`src/rtl/wl_csr_reqrsp.sv`:
```
// Accelerator CSR slave on reqrsp: SCRATCH/CTRL/STATUS/CYCLES, start/done handshake, level irq.
// One-cycle response latency; q_ready drops only while a held response waits on p_ready.
package wl_csr_reqrsp_pkg;
    typedef enum logic [3:0] {
        AMONone = 4'h0, AMOSwap = 4'h1, AMOAdd  = 4'h2, AMOAnd = 4'h3,
        AMOOr   = 4'h4, AMOXor  = 4'h5, AMOMax  = 4'h6, AMOMaxu = 4'h7,
        AMOMin  = 4'h8, AMOMinu = 4'h9, AMOLR   = 4'hA, AMOSC  = 4'hB
    } amo_op_e;

    typedef struct packed {
        logic [31:0] addr;
        logic        write;
        amo_op_e     amo;
        logic [31:0] data;
        logic [3:0]  strb;
        logic [1:0]  size;
    } core_data_req_chan_t;

    typedef struct packed {
        core_data_req_chan_t q;
        logic                q_valid;
        logic                p_ready;
    } core_data_req_t;

    typedef struct packed {
        logic [31:0] data;
        logic        error;
    } core_data_rsp_chan_t;

    typedef struct packed {
        core_data_rsp_chan_t p;
        logic                p_valid;
        logic                q_ready;
    } core_data_rsp_t;
endpackage

module wl_csr_reqrsp
    import wl_csr_reqrsp_pkg::*;
#(
    parameter int unsigned          AddrWidth = 32,
    parameter int unsigned          DataWidth = 32,
    parameter logic [AddrWidth-1:0] BaseAddr  = 32'h0004_0000,
    parameter type                  req_t     = core_data_req_t,
    parameter type                  rsp_t     = core_data_rsp_t
) (
    input  logic clk_i,
    input  logic rst_ni,
    input  req_t req_i,
    output rsp_t rsp_o,
    output logic start_o,
    input  logic done_i,
    output logic busy_o,
    output logic irq_o
);
    logic                 p_valid;
    logic [DataWidth-1:0] p_data;
    logic                 p_error;
    logic [DataWidth-1:0] scratch;
    logic [31:0]          cycles;
    logic                 irq_en;
    logic                 busy;
    logic                 done;
    logic                 start_q;

    logic                 q_ready;
    logic                 accept;
    logic                 hit;
    logic                 err;
    logic                 wr_ok;
    logic [1:0]           idx;
    logic                 done_evt;
    logic                 start_evt;
    logic                 w1c;
    logic [DataWidth-1:0] rdata;
    logic                 unused_bits;

    assign idx       = req_i.q.addr[3:2];
    assign hit       = (req_i.q.addr[AddrWidth-1:4] == BaseAddr[AddrWidth-1:4]);
    assign err       = !hit || (req_i.q.amo != AMONone);
    assign q_ready   = !p_valid || req_i.p_ready;
    assign accept    = req_i.q_valid && q_ready;
    assign wr_ok     = accept && req_i.q.write && !err;
    assign done_evt  = done_i && busy;
    // START is judged against BUSY before this edge, so a start racing done_i is dropped.
    assign start_evt = wr_ok && (idx == 2'd1) && req_i.q.strb[0] && req_i.q.data[0] && !busy;
    assign w1c       = wr_ok && (idx == 2'd2) && req_i.q.strb[0] && req_i.q.data[1];
    assign unused_bits = ^{req_i.q.size, req_i.q.addr[1:0]};

    always_comb begin
        rdata = '0;
        unique case (idx)
            2'd0: rdata = scratch;
            2'd1: rdata = {{(DataWidth-2){1'b0}}, irq_en, 1'b0};
            2'd2: rdata = {{(DataWidth-2){1'b0}}, done, busy};
            2'd3: rdata = cycles;
            default: rdata = '0;
        endcase
    end

    always_ff @(posedge clk_i or negedge rst_ni) begin
        if (!rst_ni) begin
            p_valid <= 1'b0;
            p_data  <= '0;
            p_error <= 1'b0;
            scratch <= '0;
            cycles  <= '0;
            irq_en  <= 1'b0;
            busy    <= 1'b0;
            done    <= 1'b0;
            start_q <= 1'b0;
        end else begin
            if (accept) begin
                p_valid <= 1'b1;
                p_data  <= (err || req_i.q.write) ? '0 : rdata;
                p_error <= err;
            end else if (req_i.p_ready) begin
                p_valid <= 1'b0;
            end

            if (wr_ok && idx == 2'd0) begin
                for (int b = 0; b < 4; b++) begin
                    if (req_i.q.strb[b]) scratch[8*b +: 8] <= req_i.q.data[8*b +: 8];
                end
            end
            if (wr_ok && idx == 2'd1 && req_i.q.strb[0]) irq_en <= req_i.q.data[1];

            start_q <= start_evt;
            if (start_evt)     cycles <= '0;
            else if (busy)     cycles <= cycles + 32'd1;

            if (start_evt)     busy <= 1'b1;
            else if (done_evt) busy <= 1'b0;

            // A completion landing with a W1C keeps DONE set so the event is not lost.
            if (done_evt)      done <= 1'b1;
            else if (w1c)      done <= 1'b0;
        end
    end

    always_comb begin
        rsp_o         = '0;
        rsp_o.p.data  = p_data;
        rsp_o.p.error = p_error;
        rsp_o.p_valid = p_valid;
        rsp_o.q_ready = q_ready;
    end

    assign start_o = start_q;
    assign busy_o  = busy;
    assign irq_o   = done & irq_en;
endmodule

```
`config.mk`:
```
export PLATFORM = ihp-sg13g2
export DESIGN_NAME = wl_csr_reqrsp
export DESIGN_NICKNAME = d
export VERILOG_FILES = /design/src/rtl/wl_csr_reqrsp.sv
export SDC_FILE = /design/constraint.sdc
export NUM_CORES = 1
export LEC_CHECK = 0
export BUFFER_PORTS_ARGS = -buffer_cell sg13g2_buf_2
export CAP_MARGIN = 20
export CORE_ASPECT_RATIO = 0.75
export CORE_MARGIN = 20
export CORE_UTILIZATION = 58
export DETAILED_ROUTE_END_ITERATION = 10
export GPL_ROUTABILITY_DRIVEN = 0
export PLACE_DENSITY = 0.85
export REMOVE_ABC_BUFFERS = 1
export SLEW_MARGIN = 30
export SYNTH_ARGS = -nofsm -noshare
export SYNTH_HDL_FRONTEND = slang
export SYNTH_SLANG_ARGS = --single-unit
```
`constraint.sdc`:
```
create_clock -name clk_i -period 3.85 [get_ports clk_i]
set_input_delay 0.5775 -clock clk_i [delete_from_list [all_inputs] [get_ports clk_i]]
set_output_delay 0.5775 -clock clk_i [all_outputs]
set_load 0.03 [all_outputs]
```
`ihp-sg13g2_excerpts/config.mk`:
```
# Excerpt of ihp-sg13g2/config.mk
# The design's config.mk overrides what is set with ?=.
export DONT_USE_CELLS += \
sg13g2_lgcp_1 \
sg13g2_sighold \
sg13g2_slgcp_1 \
sg13g2_dfrbp_2
export IO_PLACER_V ?= Metal2
export IO_PLACER_H ?= Metal3
export CORE_MARGIN ?= 17.5
export PLACE_DENSITY ?= 0.65
export MIN_ROUTING_LAYER    ?= Metal2
export MAX_ROUTING_LAYER    ?= Metal5
```
`ihp-sg13g2_excerpts/tech.lef`:
```
# Excerpt of ihp-sg13g2/lef/sg13g2_tech.lef
LAYER Metal1
  TYPE ROUTING ;
  DIRECTION HORIZONTAL ;
  PITCH 0.42 ;
  WIDTH 0.16 ;
END Metal1
LAYER Metal2
  TYPE ROUTING ;
  DIRECTION VERTICAL ;
  PITCH 0.48 ;
  WIDTH 0.20 ;
END Metal2
LAYER Metal3
  TYPE ROUTING ;
  DIRECTION HORIZONTAL ;
  PITCH 0.42 ;
  WIDTH 0.20 ;
END Metal3
LAYER Metal4
  TYPE ROUTING ;
  DIRECTION VERTICAL ;
  PITCH 0.48 ;
  WIDTH 0.20 ;
END Metal4
LAYER Metal5
  TYPE ROUTING ;
  DIRECTION HORIZONTAL ;
  PITCH 0.42 ;
  WIDTH 0.20 ;
END Metal5
# Excerpt of ihp-sg13g2/lef/sg13g2_stdcell.lef
SITE CoreSite
  CLASS CORE ;
  SIZE 0.48 BY 3.78 ;
END CoreSite
```
`ihp-sg13g2_excerpts/setRC.tcl`:
```
# Excerpt of ihp-sg13g2/setRC.tcl
# kohm/um and pF/um, for estimates until the routed wires are extracted.
set_layer_rc -layer Metal2 -resistance 2.53519E-03 -capacitance 1.69121E-04
set_layer_rc -layer Metal3 -resistance 1.54329E-03 -capacitance 1.82832E-04
set_layer_rc -layer Metal4 -resistance 6.31424E-04 -capacitance 1.66454E-04
set_layer_rc -layer Metal5 -resistance 6.84051E-04 -capacitance 8.57431E-05
set_wire_rc -signal -resistance 2.07259E-03 -capacitance 1.73072E-04
set_wire_rc -clock -resistance 2.48603E-03 -capacitance 1.44812E-04
```
`ihp-sg13g2_excerpts/cells.lib`:
```
/* An excerpt, not the whole library; the values are those that the flow read. Cells: for some kinds
   of gate, the type with the most total area after synthesis (run 1). It also covers part of the
   worst setup path after synthesis (run 1). Some of that path's arcs have their delay table, with
   only the index points near the path's slews and loads. Of an arc's conditions, only those that
   set its delay on the path are kept. The other tables are samples, cut to their first index
   points. Everything else is left out. */
/* ihp-sg13g2/lib/sg13g2_stdcell_typ_1p20V_25C.lib */
library (sg13g2_stdcell_typ_1p20V_25C) {
  delay_model : table_lookup;
  capacitive_load_unit (1,pf);
  leakage_power_unit : "1pW";
  time_unit : "1ns";
  voltage_unit : "1V";
  input_threshold_pct_fall : 50;
  input_threshold_pct_rise : 50;
  nom_temperature : 25;
  nom_voltage : 1.2;
  output_threshold_pct_fall : 50;
  output_threshold_pct_rise : 50;
  slew_lower_threshold_pct_fall : 20;
  slew_lower_threshold_pct_rise : 20;
  slew_upper_threshold_pct_fall : 80;
  slew_upper_threshold_pct_rise : 80;
  operating_conditions (sg13g2_stdcell_typ_1p20V_25C) {
    process : 1;
    temperature : 25;
    voltage : 1.2;
  }
  power_lut_template (POWER_7x7ds1) {
    variable_1 : input_transition_time;
    variable_2 : total_output_net_capacitance;
  }
  lu_table_template (TIMING_DELAY_7x7ds1) {
    variable_1 : input_net_transition;
    variable_2 : total_output_net_capacitance;
  }
  power_lut_template (passive_POWER_7x1ds1) {
    variable_1 : input_transition_time;
  }
  cell (sg13g2_a22oi_1) {
    area : 10.8486;
    cell_leakage_power : 138.865;
    pin (Y) {
      direction : "output";
      function : "!((A1*A2)+(B1*B2))";
    }
    pin (A1) {
      direction : "input";
      capacitance : 0.00310361;
    }
    pin (A2) {
      direction : "input";
      capacitance : 0.00309569;
    }
    pin (B1) {
      direction : "input";
      capacitance : 0.00303787;
    }
    pin (B2) {
      direction : "input";
      capacitance : 0.00301539;
    }
  }
  cell (sg13g2_and4_1) {
    area : 14.5152;
    pin (X) {
      direction : "output";
      function : "(A*B*C*D)";
      timing () {
        related_pin : "B";
        timing_sense : positive_unate;
        timing_type : combinational;
        cell_rise (TIMING_DELAY_7x7ds1) {
          index_1 ("0.0966, 0.174");
          index_2 ("0.001, 0.0234, 0.039");
          values ( \
            "0.157046, 0.240545, 0.285983", \
            "0.18056, 0.26552, 0.311143" \
          );
        }
      }
    }
    pin (A) {
      direction : "input";
      capacitance : 0.00236977;
    }
    pin (B) {
      direction : "input";
      capacitance : 0.00249579;
    }
    pin (C) {
      direction : "input";
      capacitance : 0.00249119;
    }
    pin (D) {
      direction : "input";
      capacitance : 0.00249915;
    }
  }
  cell (sg13g2_buf_4) {
    area : 14.5152;
    pin (X) {
      direction : "output";
      function : "A";
      timing () {
        related_pin : "A";
        timing_sense : positive_unate;
        timing_type : combinational;
        cell_fall (TIMING_DELAY_7x7ds1) {
          index_1 ("0.0186, 0.0966");
          index_2 ("0.001, 0.0936, 0.156");
          values ( \
            "0.0624446, 0.126646, 0.162059", \
            "0.0998451, 0.165055, 0.200625" \
          );
        }
      }
    }
    pin (A) {
      direction : "input";
      capacitance : 0.00370215;
    }
  }
  cell (sg13g2_buf_8) {
    area : 23.5872;
    pin (X) {
      direction : "output";
      function : "A";
      timing () {
        related_pin : "A";
        timing_sense : positive_unate;
        timing_type : combinational;
        cell_rise (TIMING_DELAY_7x7ds1) {
          index_1 ("0.0186, 0.0966");
          index_2 ("0.001, 0.1872");
          values ( \
            "0.0558704, 0.128711", \
            "0.0936785, 0.167695" \
          );
        }
      }
    }
    pin (A) {
      direction : "input";
      capacitance : 0.00856578;
    }
  }
  cell (sg13g2_dfrbpq_1) {
    area : 48.9888;
    cell_leakage_power : 510.516;
    pin (Q) {
      direction : "output";
      function : "IQ";
    }
    pin (CLK) {
      direction : "input";
      capacitance : 0.00276968;
      internal_power () {
        rise_power (passive_POWER_7x1ds1) {
          index_1 ("0.0186, 0.0966");
          values ( \
            "0.0110468, 0.0106605" \
          );
        }
      }
    }
    pin (D) {
      direction : "input";
      capacitance : 0.00141962;
    }
    pin (RESET_B) {
      direction : "input";
      capacitance : 0.00508666;
    }
    ff (IQ,IQN) {
      clear : "RESET_B'";
      clocked_on : "CLK";
      next_state : "D";
    }
  }
  cell (sg13g2_mux2_1) {
    area : 18.144;
    cell_leakage_power : 246.339;
    pin (X) {
      direction : "output";
      function : "(!S*A0)+(S*A1)";
      timing () {
        related_pin : "S";
        timing_sense : negative_unate;
        timing_type : combinational;
        when : "(A0 * !A1)";
        cell_rise (TIMING_DELAY_7x7ds1) {
          index_1 ("0.0186, 0.0966");
          index_2 ("0.001, 0.0234");
          values ( \
            "0.115562, 0.184804", \
            "0.148863, 0.218209" \
          );
        }
      }
      internal_power () {
        related_pin : "S";
        rise_power (POWER_7x7ds1) {
          index_1 ("0.0186, 0.0966");
          index_2 ("0.001, 0.0234, 0.039");
          values ( \
            "0.00907677, 0.00945737, 0.00948487", \
            "0.00898543, 0.00934673, 0.00940513" \
          );
        }
      }
    }
    pin (A0) {
      direction : "input";
      capacitance : 0.00278055;
    }
    pin (A1) {
      direction : "input";
      capacitance : 0.00288461;
    }
    pin (S) {
      direction : "input";
      capacitance : 0.00505031;
    }
  }
  cell (sg13g2_nand4_1) {
    area : 10.8864;
    pin (Y) {
      direction : "output";
      function : "!(A*B*C*D)";
      timing () {
        related_pin : "D";
        timing_sense : negative_unate;
        timing_type : combinational;
        cell_fall (TIMING_DELAY_7x7ds1) {
          index_1 ("0.0186, 0.0966");
          index_2 ("0.001, 0.0234, 0.039");
          values ( \
            "0.0829563, 0.26089, 0.383439", \
            "0.108794, 0.289985, 0.412895" \
          );
        }
      }
    }
    pin (A) {
      direction : "input";
      capacitance : 0.00287103;
    }
    pin (B) {
      direction : "input";
      capacitance : 0.00301034;
    }
    pin (C) {
      direction : "input";
      capacitance : 0.00302907;
    }
    pin (D) {
      direction : "input";
      capacitance : 0.00299934;
    }
  }
  cell (sg13g2_nor4_2) {
    area : 21.7728;
    pin (Y) {
      direction : "output";
      function : "!(A+B+C+D)";
      timing () {
        related_pin : "C";
        timing_sense : negative_unate;
        timing_type : combinational;
        cell_rise (TIMING_DELAY_7x7ds1) {
          index_1 ("0.0186, 0.0966");
          index_2 ("0.001, 0.0468, 0.078");
          values ( \
            "0.0914896, 0.366506, 0.550948", \
            "0.115165, 0.392629, 0.577629" \
          );
        }
      }
    }
    pin (A) {
      direction : "input";
      capacitance : 0.00575888;
    }
    pin (B) {
      direction : "input";
      capacitance : 0.00571716;
    }
    pin (C) {
      direction : "input";
      capacitance : 0.00567206;
    }
    pin (D) {
      direction : "input";
      capacitance : 0.00553397;
    }
  }
  cell (sg13g2_o21ai_1) {
    area : 9.072;
    cell_leakage_power : 126.64;
    pin (Y) {
      direction : "output";
      function : "!((A1+A2)*B1)";
    }
    pin (A1) {
      direction : "input";
      capacitance : 0.00337155;
    }
    pin (A2) {
      direction : "input";
      capacitance : 0.0033406;
    }
    pin (B1) {
      direction : "input";
      capacitance : 0.00320963;
    }
  }
  cell (sg13g2_or4_1) {
    area : 14.5152;
    pin (X) {
      direction : "output";
      function : "(A+B+C+D)";
      timing () {
        related_pin : "A";
        timing_sense : positive_unate;
        timing_type : combinational;
        cell_fall (TIMING_DELAY_7x7ds1) {
          index_1 ("0.0186, 0.0966, 0.174");
          index_2 ("0.001, 0.0234");
          values ( \
            "0.186325, 0.273292", \
            "0.21251, 0.299456", \
            "0.231399, 0.318971" \
          );
        }
      }
    }
    pin (A) {
      direction : "input";
      capacitance : 0.00258785;
    }
    pin (B) {
      direction : "input";
      capacitance : 0.00249715;
    }
    pin (C) {
      direction : "input";
      capacitance : 0.00246439;
    }
    pin (D) {
      direction : "input";
      capacitance : 0.00238229;
    }
  }
}
```
# The excerpt's cells in the synthesized netlist (run 1)
[synth_cells_by_type]
columns = ["lib_cell", "count", "total_area_um2"]
rows = [
  ["dfrbpq_1", 102, 4996.9],
  ["mux2_1", 36, 653.2],
  ["o21ai_1", 49, 444.5],
  ["a22oi_1", 31, 336.3],
  ["nand4_1", 20, 217.7],
  ["and4_1", 6, 87.1],
  ["buf_4", 4, 58.1],
  ["buf_8", 1, 23.6],
  ["nor4_2", 1, 21.8],
  ["or4_1", 1, 14.5],
  ["other types (21)", 197, 1799.9],
  ["total", 448, 8653.5],
]

# Worst setup path after synthesis (run 1), arc by arc
# OpenSTA, ideal clock, no wires.
[synth_path_start]
kind = "input-to-reg"
port_arrival_ns = 0.5775
[synth_path_arcs]
columns = ["lib_cell", "arc", "edge_in_out", "input_slew_ns", "fanout", "output_load_pF", "cell_delay_ns", "t_out_ns"]
rows = [
  ["or4_1", "A -> X", "fall -> fall", 0.0000, 1, 0.0056, 0.1981, 0.7756],
  ["nor4_2", "C -> Y", "fall -> rise", 0.0505, 4, 0.0119, 0.1666, 0.9422],
  ["and4_1", "B -> X", "rise -> rise", 0.1620, 1, 0.0087, 0.2061, 1.1483],
  ["buf_8", "A -> X", "rise -> rise", 0.0624, 8, 0.0269, 0.0873, 1.2356],
  ["nand4_1", "D -> Y", "rise -> fall", 0.0288, 1, 0.0036, 0.1066, 1.3422],
  ["buf_4", "A -> X", "fall -> fall", 0.0817, 8, 0.0400, 0.1201, 1.4624],
  ["mux2_1", "S -> X", "fall -> rise", 0.0463, 1, 0.0014, 0.1287, 1.5910],
]
[synth_path_end]
arrival_ns = 1.5910
required_time_ns = 3.7322
setup_slack_ns = 2.1411

==> impl_metrics.csv, run 1 <==
group,metric,value,unit
run_status,status,"complete, but fails checks",
run_status,violations,"max-fanout violations",
setup_path,crit_required,4.02,ns
timing,fanout_violations,1,
logic_synthesis,avgSynthCellArea,19.3,µm²
logic_synthesis,synth_cells,448,
power_and_ir_drop,internal_power,2070,µW
timing,final.min_clock_period,2.16,ns
clock_network,cts.reportedPaths.clkPinSlew,0.03,ns
power_and_ir_drop,powerDensity,234,nW/µm²
setup_path,path_delay_family,"simple AND/OR/NAND/NOR gates",
clock_network,cts_max_level,4,
clock_network,cts_resized,0,
routing,drt-vias-per-instance,6.59,
grt,grt_pass1_vias,4087,
final_layout,area_delta_synth_final,20.3,%
grt,grt_max_degree,17,
logic_synthesis,ys_types,31,
power_and_ir_drop,vdd_ir_drop_max,0.00423,V
timing,fin_tns_setup,0,ns
place,port_buffers,113,
setup_path,cpMaxStageDelayCell,"nand4_1",
final_layout,multiInputGateArea,3250,µm²
clock_network,post-cts-setup-buffers,0,
final_layout,instances_no_fill,588,
setup_path,cp-end-kind,"register",
timing,whs,0.282,ns
grt,grt-ovfl-total,0,
timing,finalSetupViolCount,0,
power_and_ir_drop,p_seq_share,58.1,%
floorplanning,rows,27,
grt,grt_usage,9.26,%
timing,fmax,463,MHz
logic_synthesis,ys_warn_count,1,
routing,num_vias,3875,
timing,clock-skew-final,0.00642,ns
setup_path,worstPathMaxFanout,8,
timing,period_share,56.1,%
grt,antenna_found_initial,0,
grt,grt_first_pass_wirelength,28.0,mm
final_layout,fillCellCount,608,
power_and_ir_drop,power_leakage,0.327,µW
timing,finalHoldViolCount,0,
floorplanning,io_pins,118,
logic_synthesis,ys_seq_elements,102,
floorplanning,die_w,181,µm
final_layout,final_cell_mix,"buf_2 (113), dfrbpq_1 (102), o21ai_1 (49)",
routing,ant_nets,0,
setup_path,arrival,2.33,ns
final_layout,antenna_cells,0,
routing,drc,0,
flow_run,maxCapViolations,0,
floorplanning,dieArea,26400,µm²
place,dp_cells,561,
setup_path,cp-start-kind,"primary input",
floorplanning,core,14400,µm²
final_layout,drive_above_1_share,22.8,%
setup_path,cp.buffers_inverters,1,
setup_path,critPathMaxStageDelay,0.69,ns
clock_network,cts_buffers,17,
final_layout,mostFrequentLayoutCell,"buf_2",
power_and_ir_drop,p_clk_share,38.6,%
place,place_hpwl,14.1,mm
clock_network,cts_root_buf,"buf_8",
clock_network,tritoncts,"done",
clock_network,cts.sinks,102,
power_and_ir_drop,p_sw_share,14.8,%
final_layout,final_net_count,660,
timing,worst_slew_pin_slew,0.785,ns
floorplanning,tap_cells,0,
floorplanning,die_y,146,µm
routing,drt-total-wl,18.1,mm
clock_network,clk_latency,0.30,ns
power_and_ir_drop,switching_power,360,µW
worst_hold_path,hold_path_class,"reg -> reg",
routing,drtIter0Drc,242,
place,place_ws,1.40,ns
routing,dr.pass1.iters,4,
timing,grt_setup_unrepaired,"false",
final_layout,regArea,5000,µm²
logic_synthesis,synth_area,8650,µm²
floorplanning,start_util,60.3,%
timing,final_max_slew_viol_count,0,
timing,slew_headroom,68.7,%
clock_network,clock_path_buffers,2,
setup_path,worstSetupPathType,"in -> reg",
setup_path,crit_chain,"buf_2, or4_1, nor4_2, and4_1, nand4_1, mux2_1",
power_and_ir_drop,power_frac_comb,3.3,%
clock_network,holdBufCountCts,0,
timing,worst_slack,1.69,ns
routing,wl_per_cell,30.8,µm
logic_synthesis,ys_seq_area_share,57.7,%
## layout make-up
cell class,count,share of cell area [%]
multi-input combinational,296,31.2
sequential,102,48.0
inverter,11,0.575
timing repair buffer,152,12.6
clock inverter,10,0.523
clock buffer,17,7.20
## state kept, by name (all words and copies together), names as in the netlist
register / cells
p_data: 32
busy_o: 1
start_o: 1
cycles: 32
p_valid: 1
p_error: 1
irq_en: 1
done: 1
scratch: 32
## worst register-to-register path: cells and delay by family (launching register included)
| kind | cells | stage delay [ns] |
|---|---|---|
| DFF | 1 | 0.18 |
| and+or+nand+nor | 4 | 1.15 |
| muxes | 1 | 0.28 |
## power by group through the flow
| stage | Combinational (µW) | Sequential (µW) | Clock [µW] |
|---|---|---|---|
| floorplan | 23.1 | 1430 | 0 |
| global placement | 76.3 | 1430 | 0 |
| detailed placement | 79.4 | 1430 | 0 |
| CTS | 79.9 | 1410 | 949 |
| global route | 86.8 | 1410 | 990 |
| finish | 79.9 | 1410 | 939 |
## cell usage after synthesis (all sizes together)
cell / number / area (µm²)
or3: 1 / 12.7
nor4: 8 / 98.0
and4: 6 / 87.1
and3: 3 / 38.1
nor3: 7 / 78.0
nor2b: 1 / 9.07
nand4: 20 / 218
a22oi: 31 / 336
mux4: 1 / 38.1
nand2: 42 / 305
nor2: 17 / 123
a21oi: 2 / 23.6
and2: 12 / 109
or2: 1 / 9.07
buf: 39 / 352
or4: 1 / 14.5
dfrbpq: 102 / 5000
nand3: 28 / 254
inv: 11 / 59.9
mux2: 36 / 653
xnor2: 8 / 116
a21o: 11 / 140
nand2b: 4 / 36.3
o21ai: 49 / 445
xor2: 7 / 102
## kinds of logic after synthesis
family                    count (synthesis)  share of synthesized area (%)
muxes                                    37                           7.99
buffers and inverters                    50                           4.76
xor gates and xnor gates                 15                           2.52
AOI/OAI and AO/OA                        93                           10.9
DFF                                     102                           57.7
and+or+nand+nor                         151                           16.1
## layer usage
layer / global-route usage, % / wire (µm)
Metal5: 0 / 0
Metal4: 0.0343 / 427
Metal3: 15.6 / 8620
Metal2: 22.0 / 9050
## path summary, 6_finish.rpt
path | start | to | slack, ns | depth (start not counted)
worst max register to register | p_valid$_DFFE_PN0P_ | scratch[10]$_DFFE_PN0P_ | 2.11 | 5
worst max-delay path | req_i[59] | scratch[10]$_DFFE_PN0P_ | 1.69 | 6
worst min-delay path | p_data[12]$_DFFE_PN0P_ | p_data[12]$_DFFE_PN0P_ | 0.28 | 2
min in group asynchronous | rst_ni | scratch[26]$_DFFE_PN0P_ | 0.51 | 1
max in group asynchronous | rst_ni | p_data[2]$_DFFE_PN0P_ | 2.37 | 5
worst min register to register | p_data[12]$_DFFE_PN0P_ | p_data[12]$_DFFE_PN0P_ | 0.28 | 2
## per-stage QoR
stage / util [%] / cell area [µm²] / total power [µW]
2_1_floorplan: - / 8300 / 1450
3_3_place_gp: 67.0 / 9610 / 1500
3_5_place_dp: 67.0 / 9610 / 1510
4_1_cts: 72.6 / 10400 / 2440
5_1_grt: 72.6 / 10400 / 2490
6_report: 72.6 / 10400 / 2430
Note: power is estimated with default switching activity, not from simulation.
==> run 2, diff against run 1 <==
ABC_AREA = 1   (was default)
CORE_UTILIZATION = 49   (was 58)
PLACE_DENSITY = 0.76   (was 0.85)
clock period = 1.7 ns   (was 3.85 ns; I/O delays follow)
==> run 2 against run 1 <==
  * The run still ends with max-fanout violations unresolved
  * Clock-buffer cell count unchanged
  * Critical endpoint is now cycles[29]$_DFFE_PN0P_
  * Non-clock buffer count is 39 higher
  * Largest cell class unchanged
  * Clock skew increased by 0.00068 ns
  * Worst setup slack lost 1.6 ns
  * Largest power group unchanged
  * Core utilization fell by 7.2 points
==> impl_metrics.csv, run 2 <==
group,metric,value,unit
timing,finalSetupViolCount,0,
worst_hold_path,hold_path_class,"in -> reg",
timing,final_max_slew_viol_count,0,
power_and_ir_drop,powerDensity,498,nW/µm²
timing,period_share,93.5,%
floorplanning,tap_cells,0,
final_layout,area_delta_synth_final,26.0,%
floorplanning,die_y,156,µm
setup_path,cp-end-kind,"register",
final_layout,final_cell_mix,"buf_2 (123), dfrbpq_1 (99), nand2_1 (89)",
run_status,status,"complete, but fails checks",
place,dp_cells,672,
routing,drtIter0Drc,208,
floorplanning,die_w,194,µm
final_layout,drive_above_1_share,23.1,%
timing,worst_slew_pin_slew,0.248,ns
clock_network,cts.sinks,102,
clock_network,cts_buffers,17,
flow_run,maxCapViolations,0,
power_and_ir_drop,power_leakage,0.442,µW
clock_network,cts_max_level,4,
setup_path,cpMaxStageDelayCell,"dfrbpq_2",
timing,clock-skew-final,0.00710,ns
timing,fin_tns_setup,0,ns
logic_synthesis,synth_top_area_share,57.1,%
routing,ant_nets,0,
final_layout,reg.largest.list,"cycles: 32 flops, p_data: 32 flops, scratch: 32 flops",
setup_path,reg2reg_to,"cycles[29]$_DFFE_PN0P_",
setup_path,worstSetupPathType,"reg -> reg",
setup_path,worstPathMaxFanout,4,
timing,finalHoldViolCount,0,
setup_path,crit_required,1.87,ns
logic_synthesis,ys_seq_area_share,57.1,%
routing,num_vias,4292,
logic_synthesis,synth_area,8750,µm²
logic_synthesis,synth.most_common_cell,"dfrbpq_1",
clock_network,cts.reportedPaths.clkPinSlew,0.03,ns
place,place_hpwl,15.2,mm
logic_synthesis,synthTopCellsByArea,"dfrbpq_1 (57%), nand2_1 (7.6%), mux2_1 (6.4%)",
floorplanning,rows,29,
grt,grt_pass1_vias,4474,
timing,grt_setup_unrepaired,"true",
setup_path,critPathMaxStageDelay,0.20,ns
setup_path,reg2reg_slack,0.11,ns
logic_synthesis,ys_top_cells_by_count,"dfrbpq_1 (102), nand2_1 (92), inv_1 (45)",
timing,final.min_clock_period,1.59,ns
setup_path,arrival,1.76,ns
routing,wl_per_cell,26.7,µm
final_layout,instances_no_fill,706,
grt,grt_max_degree,17,
run_status,violations,"max-fanout violations",
grt,grt_first_pass_wirelength,29.2,mm
logic_synthesis,ys_types,25,
floorplanning,core,16900,µm²
timing,fanout_violations,1,
setup_path,r2r_cells,11,
clock_network,cts_root_buf,"buf_8",
power_and_ir_drop,vdd_ir_drop_max,0.00549,V
logic_synthesis,ys_warn_count,1,
clock_network,clk_latency,0.30,ns
setup_path,crit_chain,"inv_1, nor3_2, nand4_1, nor3_2, nand4_1, nor3_2, nand4_1, buf_2, nor3_2, nor2b_1, nor2b_1",
timing,slew_headroom,90.1,%
place,place_ws,-0.0891,ns
floorplanning,io_pins,118,
routing,drt-total-wl,18.8,mm
logic_synthesis,yosysTopAreaCell,"dfrbpq_1",
clock_network,tritoncts,"done",
setup_path,endpoint,"cycles[29]$_DFFE_PN0P_",
clock_network,clock_path_buffers,2,
logic_synthesis,ys_seq_elements,102,
final_layout,final_net_count,778,
logic_synthesis,synthFlopType,"dfrbpq_1",
place,port_buffers,113,
logic_synthesis,avgSynthCellArea,17.1,µm²
grt,grt_usage,8.45,%
floorplanning,start_util,51.8,%
logic_synthesis,synth_cells,513,
setup_path,crit_cells,11,
clock_network,holdBufCountCts,0,
routing,dr.pass1.iters,4,
setup_path,cp-startpoint,"cycles[2]$_DFFE_PN0P_",
setup_path,path_delay_family,"simple AND/OR/NAND/NOR gates",
setup_path,crit_path_frequent_cell,"nor3_2",
final_layout,antenna_cells,0,
setup_path,rr_startpoint,"cycles[2]$_DFFE_PN0P_",
power_and_ir_drop,power,5490,µW
final_layout,mostFrequentLayoutCell,"buf_2",
timing,worst_slack,0.110,ns
timing,fmax,629,MHz
grt,grt-ovfl-total,0,
floorplanning,dieArea,30300,µm²
grt,antenna_found_initial,0,
routing,drc,0,
routing,drt-vias-per-instance,6.08,
setup_path,cp.buffers_inverters,2,
setup_path,cp-start-kind,"register",
## run 2: cell types whose count changed after synthesis, moves of 14 or more
cell,change
a21oi_1,+16
inv_1,+34
nand2_1,+50
nand3_1,-14
nor2_1,+21
## run 2: per-layer routing
| metal | part of all wire [%] | track usage, % | vias to the layer above | routed length, µm |
|---|---|---|---|---|
| Metal1 | - | - | 2228 | - |
| Metal2 | 51 | 20.2 | 1988 | 9550 |
| Metal3 | 47 | 14.0 | 74 | 8770 |
| Metal4 | 2.2 | 0.0295 | 2 | 420 |
| Metal5 | 0.40 | 0.130 | - | 76 |
## run 2: cells by family (layout without fill, tap and decap cells)
group	count (synthesis)	in the layout	share of synthesized area [%]
AND/OR/NAND/NOR	213	213	20.7
buffers and inverters	71	264	5.02
flip-flops	102	102	57.1
multiplexers	31	31	6.43
AO/OA/AOI/OAI	96	96	10.7
## run 2: power by group
part	switching [µW]	internal (µW)
Clock	711	1430
Combinational	109	72.6
Sequential	0.854	3170
## run 2: worst min path at each step
stage	cells after the start	start	endpoint	slack [ns]
floorplan	2	scratch[0]$_DFFE_PN0P_	scratch[0]$_DFFE_PN0P_	0.27
global placement	2	p_error$_DFFE_PN0P_	p_error$_DFFE_PN0P_	0.28
detailed placement	2	p_data[20]$_DFFE_PN0P_	p_data[20]$_DFFE_PN0P_	0.28
CTS	2	done_i	busy_o$_DFFE_PN0P_	0.08
global route	2	done_i	busy_o$_DFFE_PN0P_	0.1
finish	2	done_i	busy_o$_DFFE_PN0P_	0.11
## run 2: area by class of cell
class / instances / area, µm²
inverter: 46 / 256
clock inverter: 10 / 54.4
clock buffer: 17 / 749
timing repair buffer: 191 / 1620
sequential: 102 / 5000
multi-input combinational: 340 / 3350
fill: 821 / 5860
## run 2: stage by stage
stage	util, %	hold WS, ns	area [µm²]
after floorplan	-	0.268	8570
after global placement	60.0	0.277	10100
after detailed placement	60.0	0.280	10100
after CTS	64.9	0.0847	11000
after global routing	65.3	0.0962	11000
final	65.3	0.107	11000
## run 2: repair_timing
action | CTS | global route
setup buffers | 2 | 5
setup endpoints to repair | 3 | 14
pin swaps | 2 | 6
gates resized for setup | 4 | 10
## run 2: worst reg2reg max path, stage delays in order, from the launching register on
cell and delay [ns]:
dfrbpq_2 0.20, inv_1 0.06, nor3_2 0.14, nand4_1 0.19
nor3_2 0.12, nand4_1 0.16, nor3_2 0.14, nand4_1 0.10
buf_2 0.12, nor3_2 0.09, nor2b_1 0.06, nor2b_1 0.06
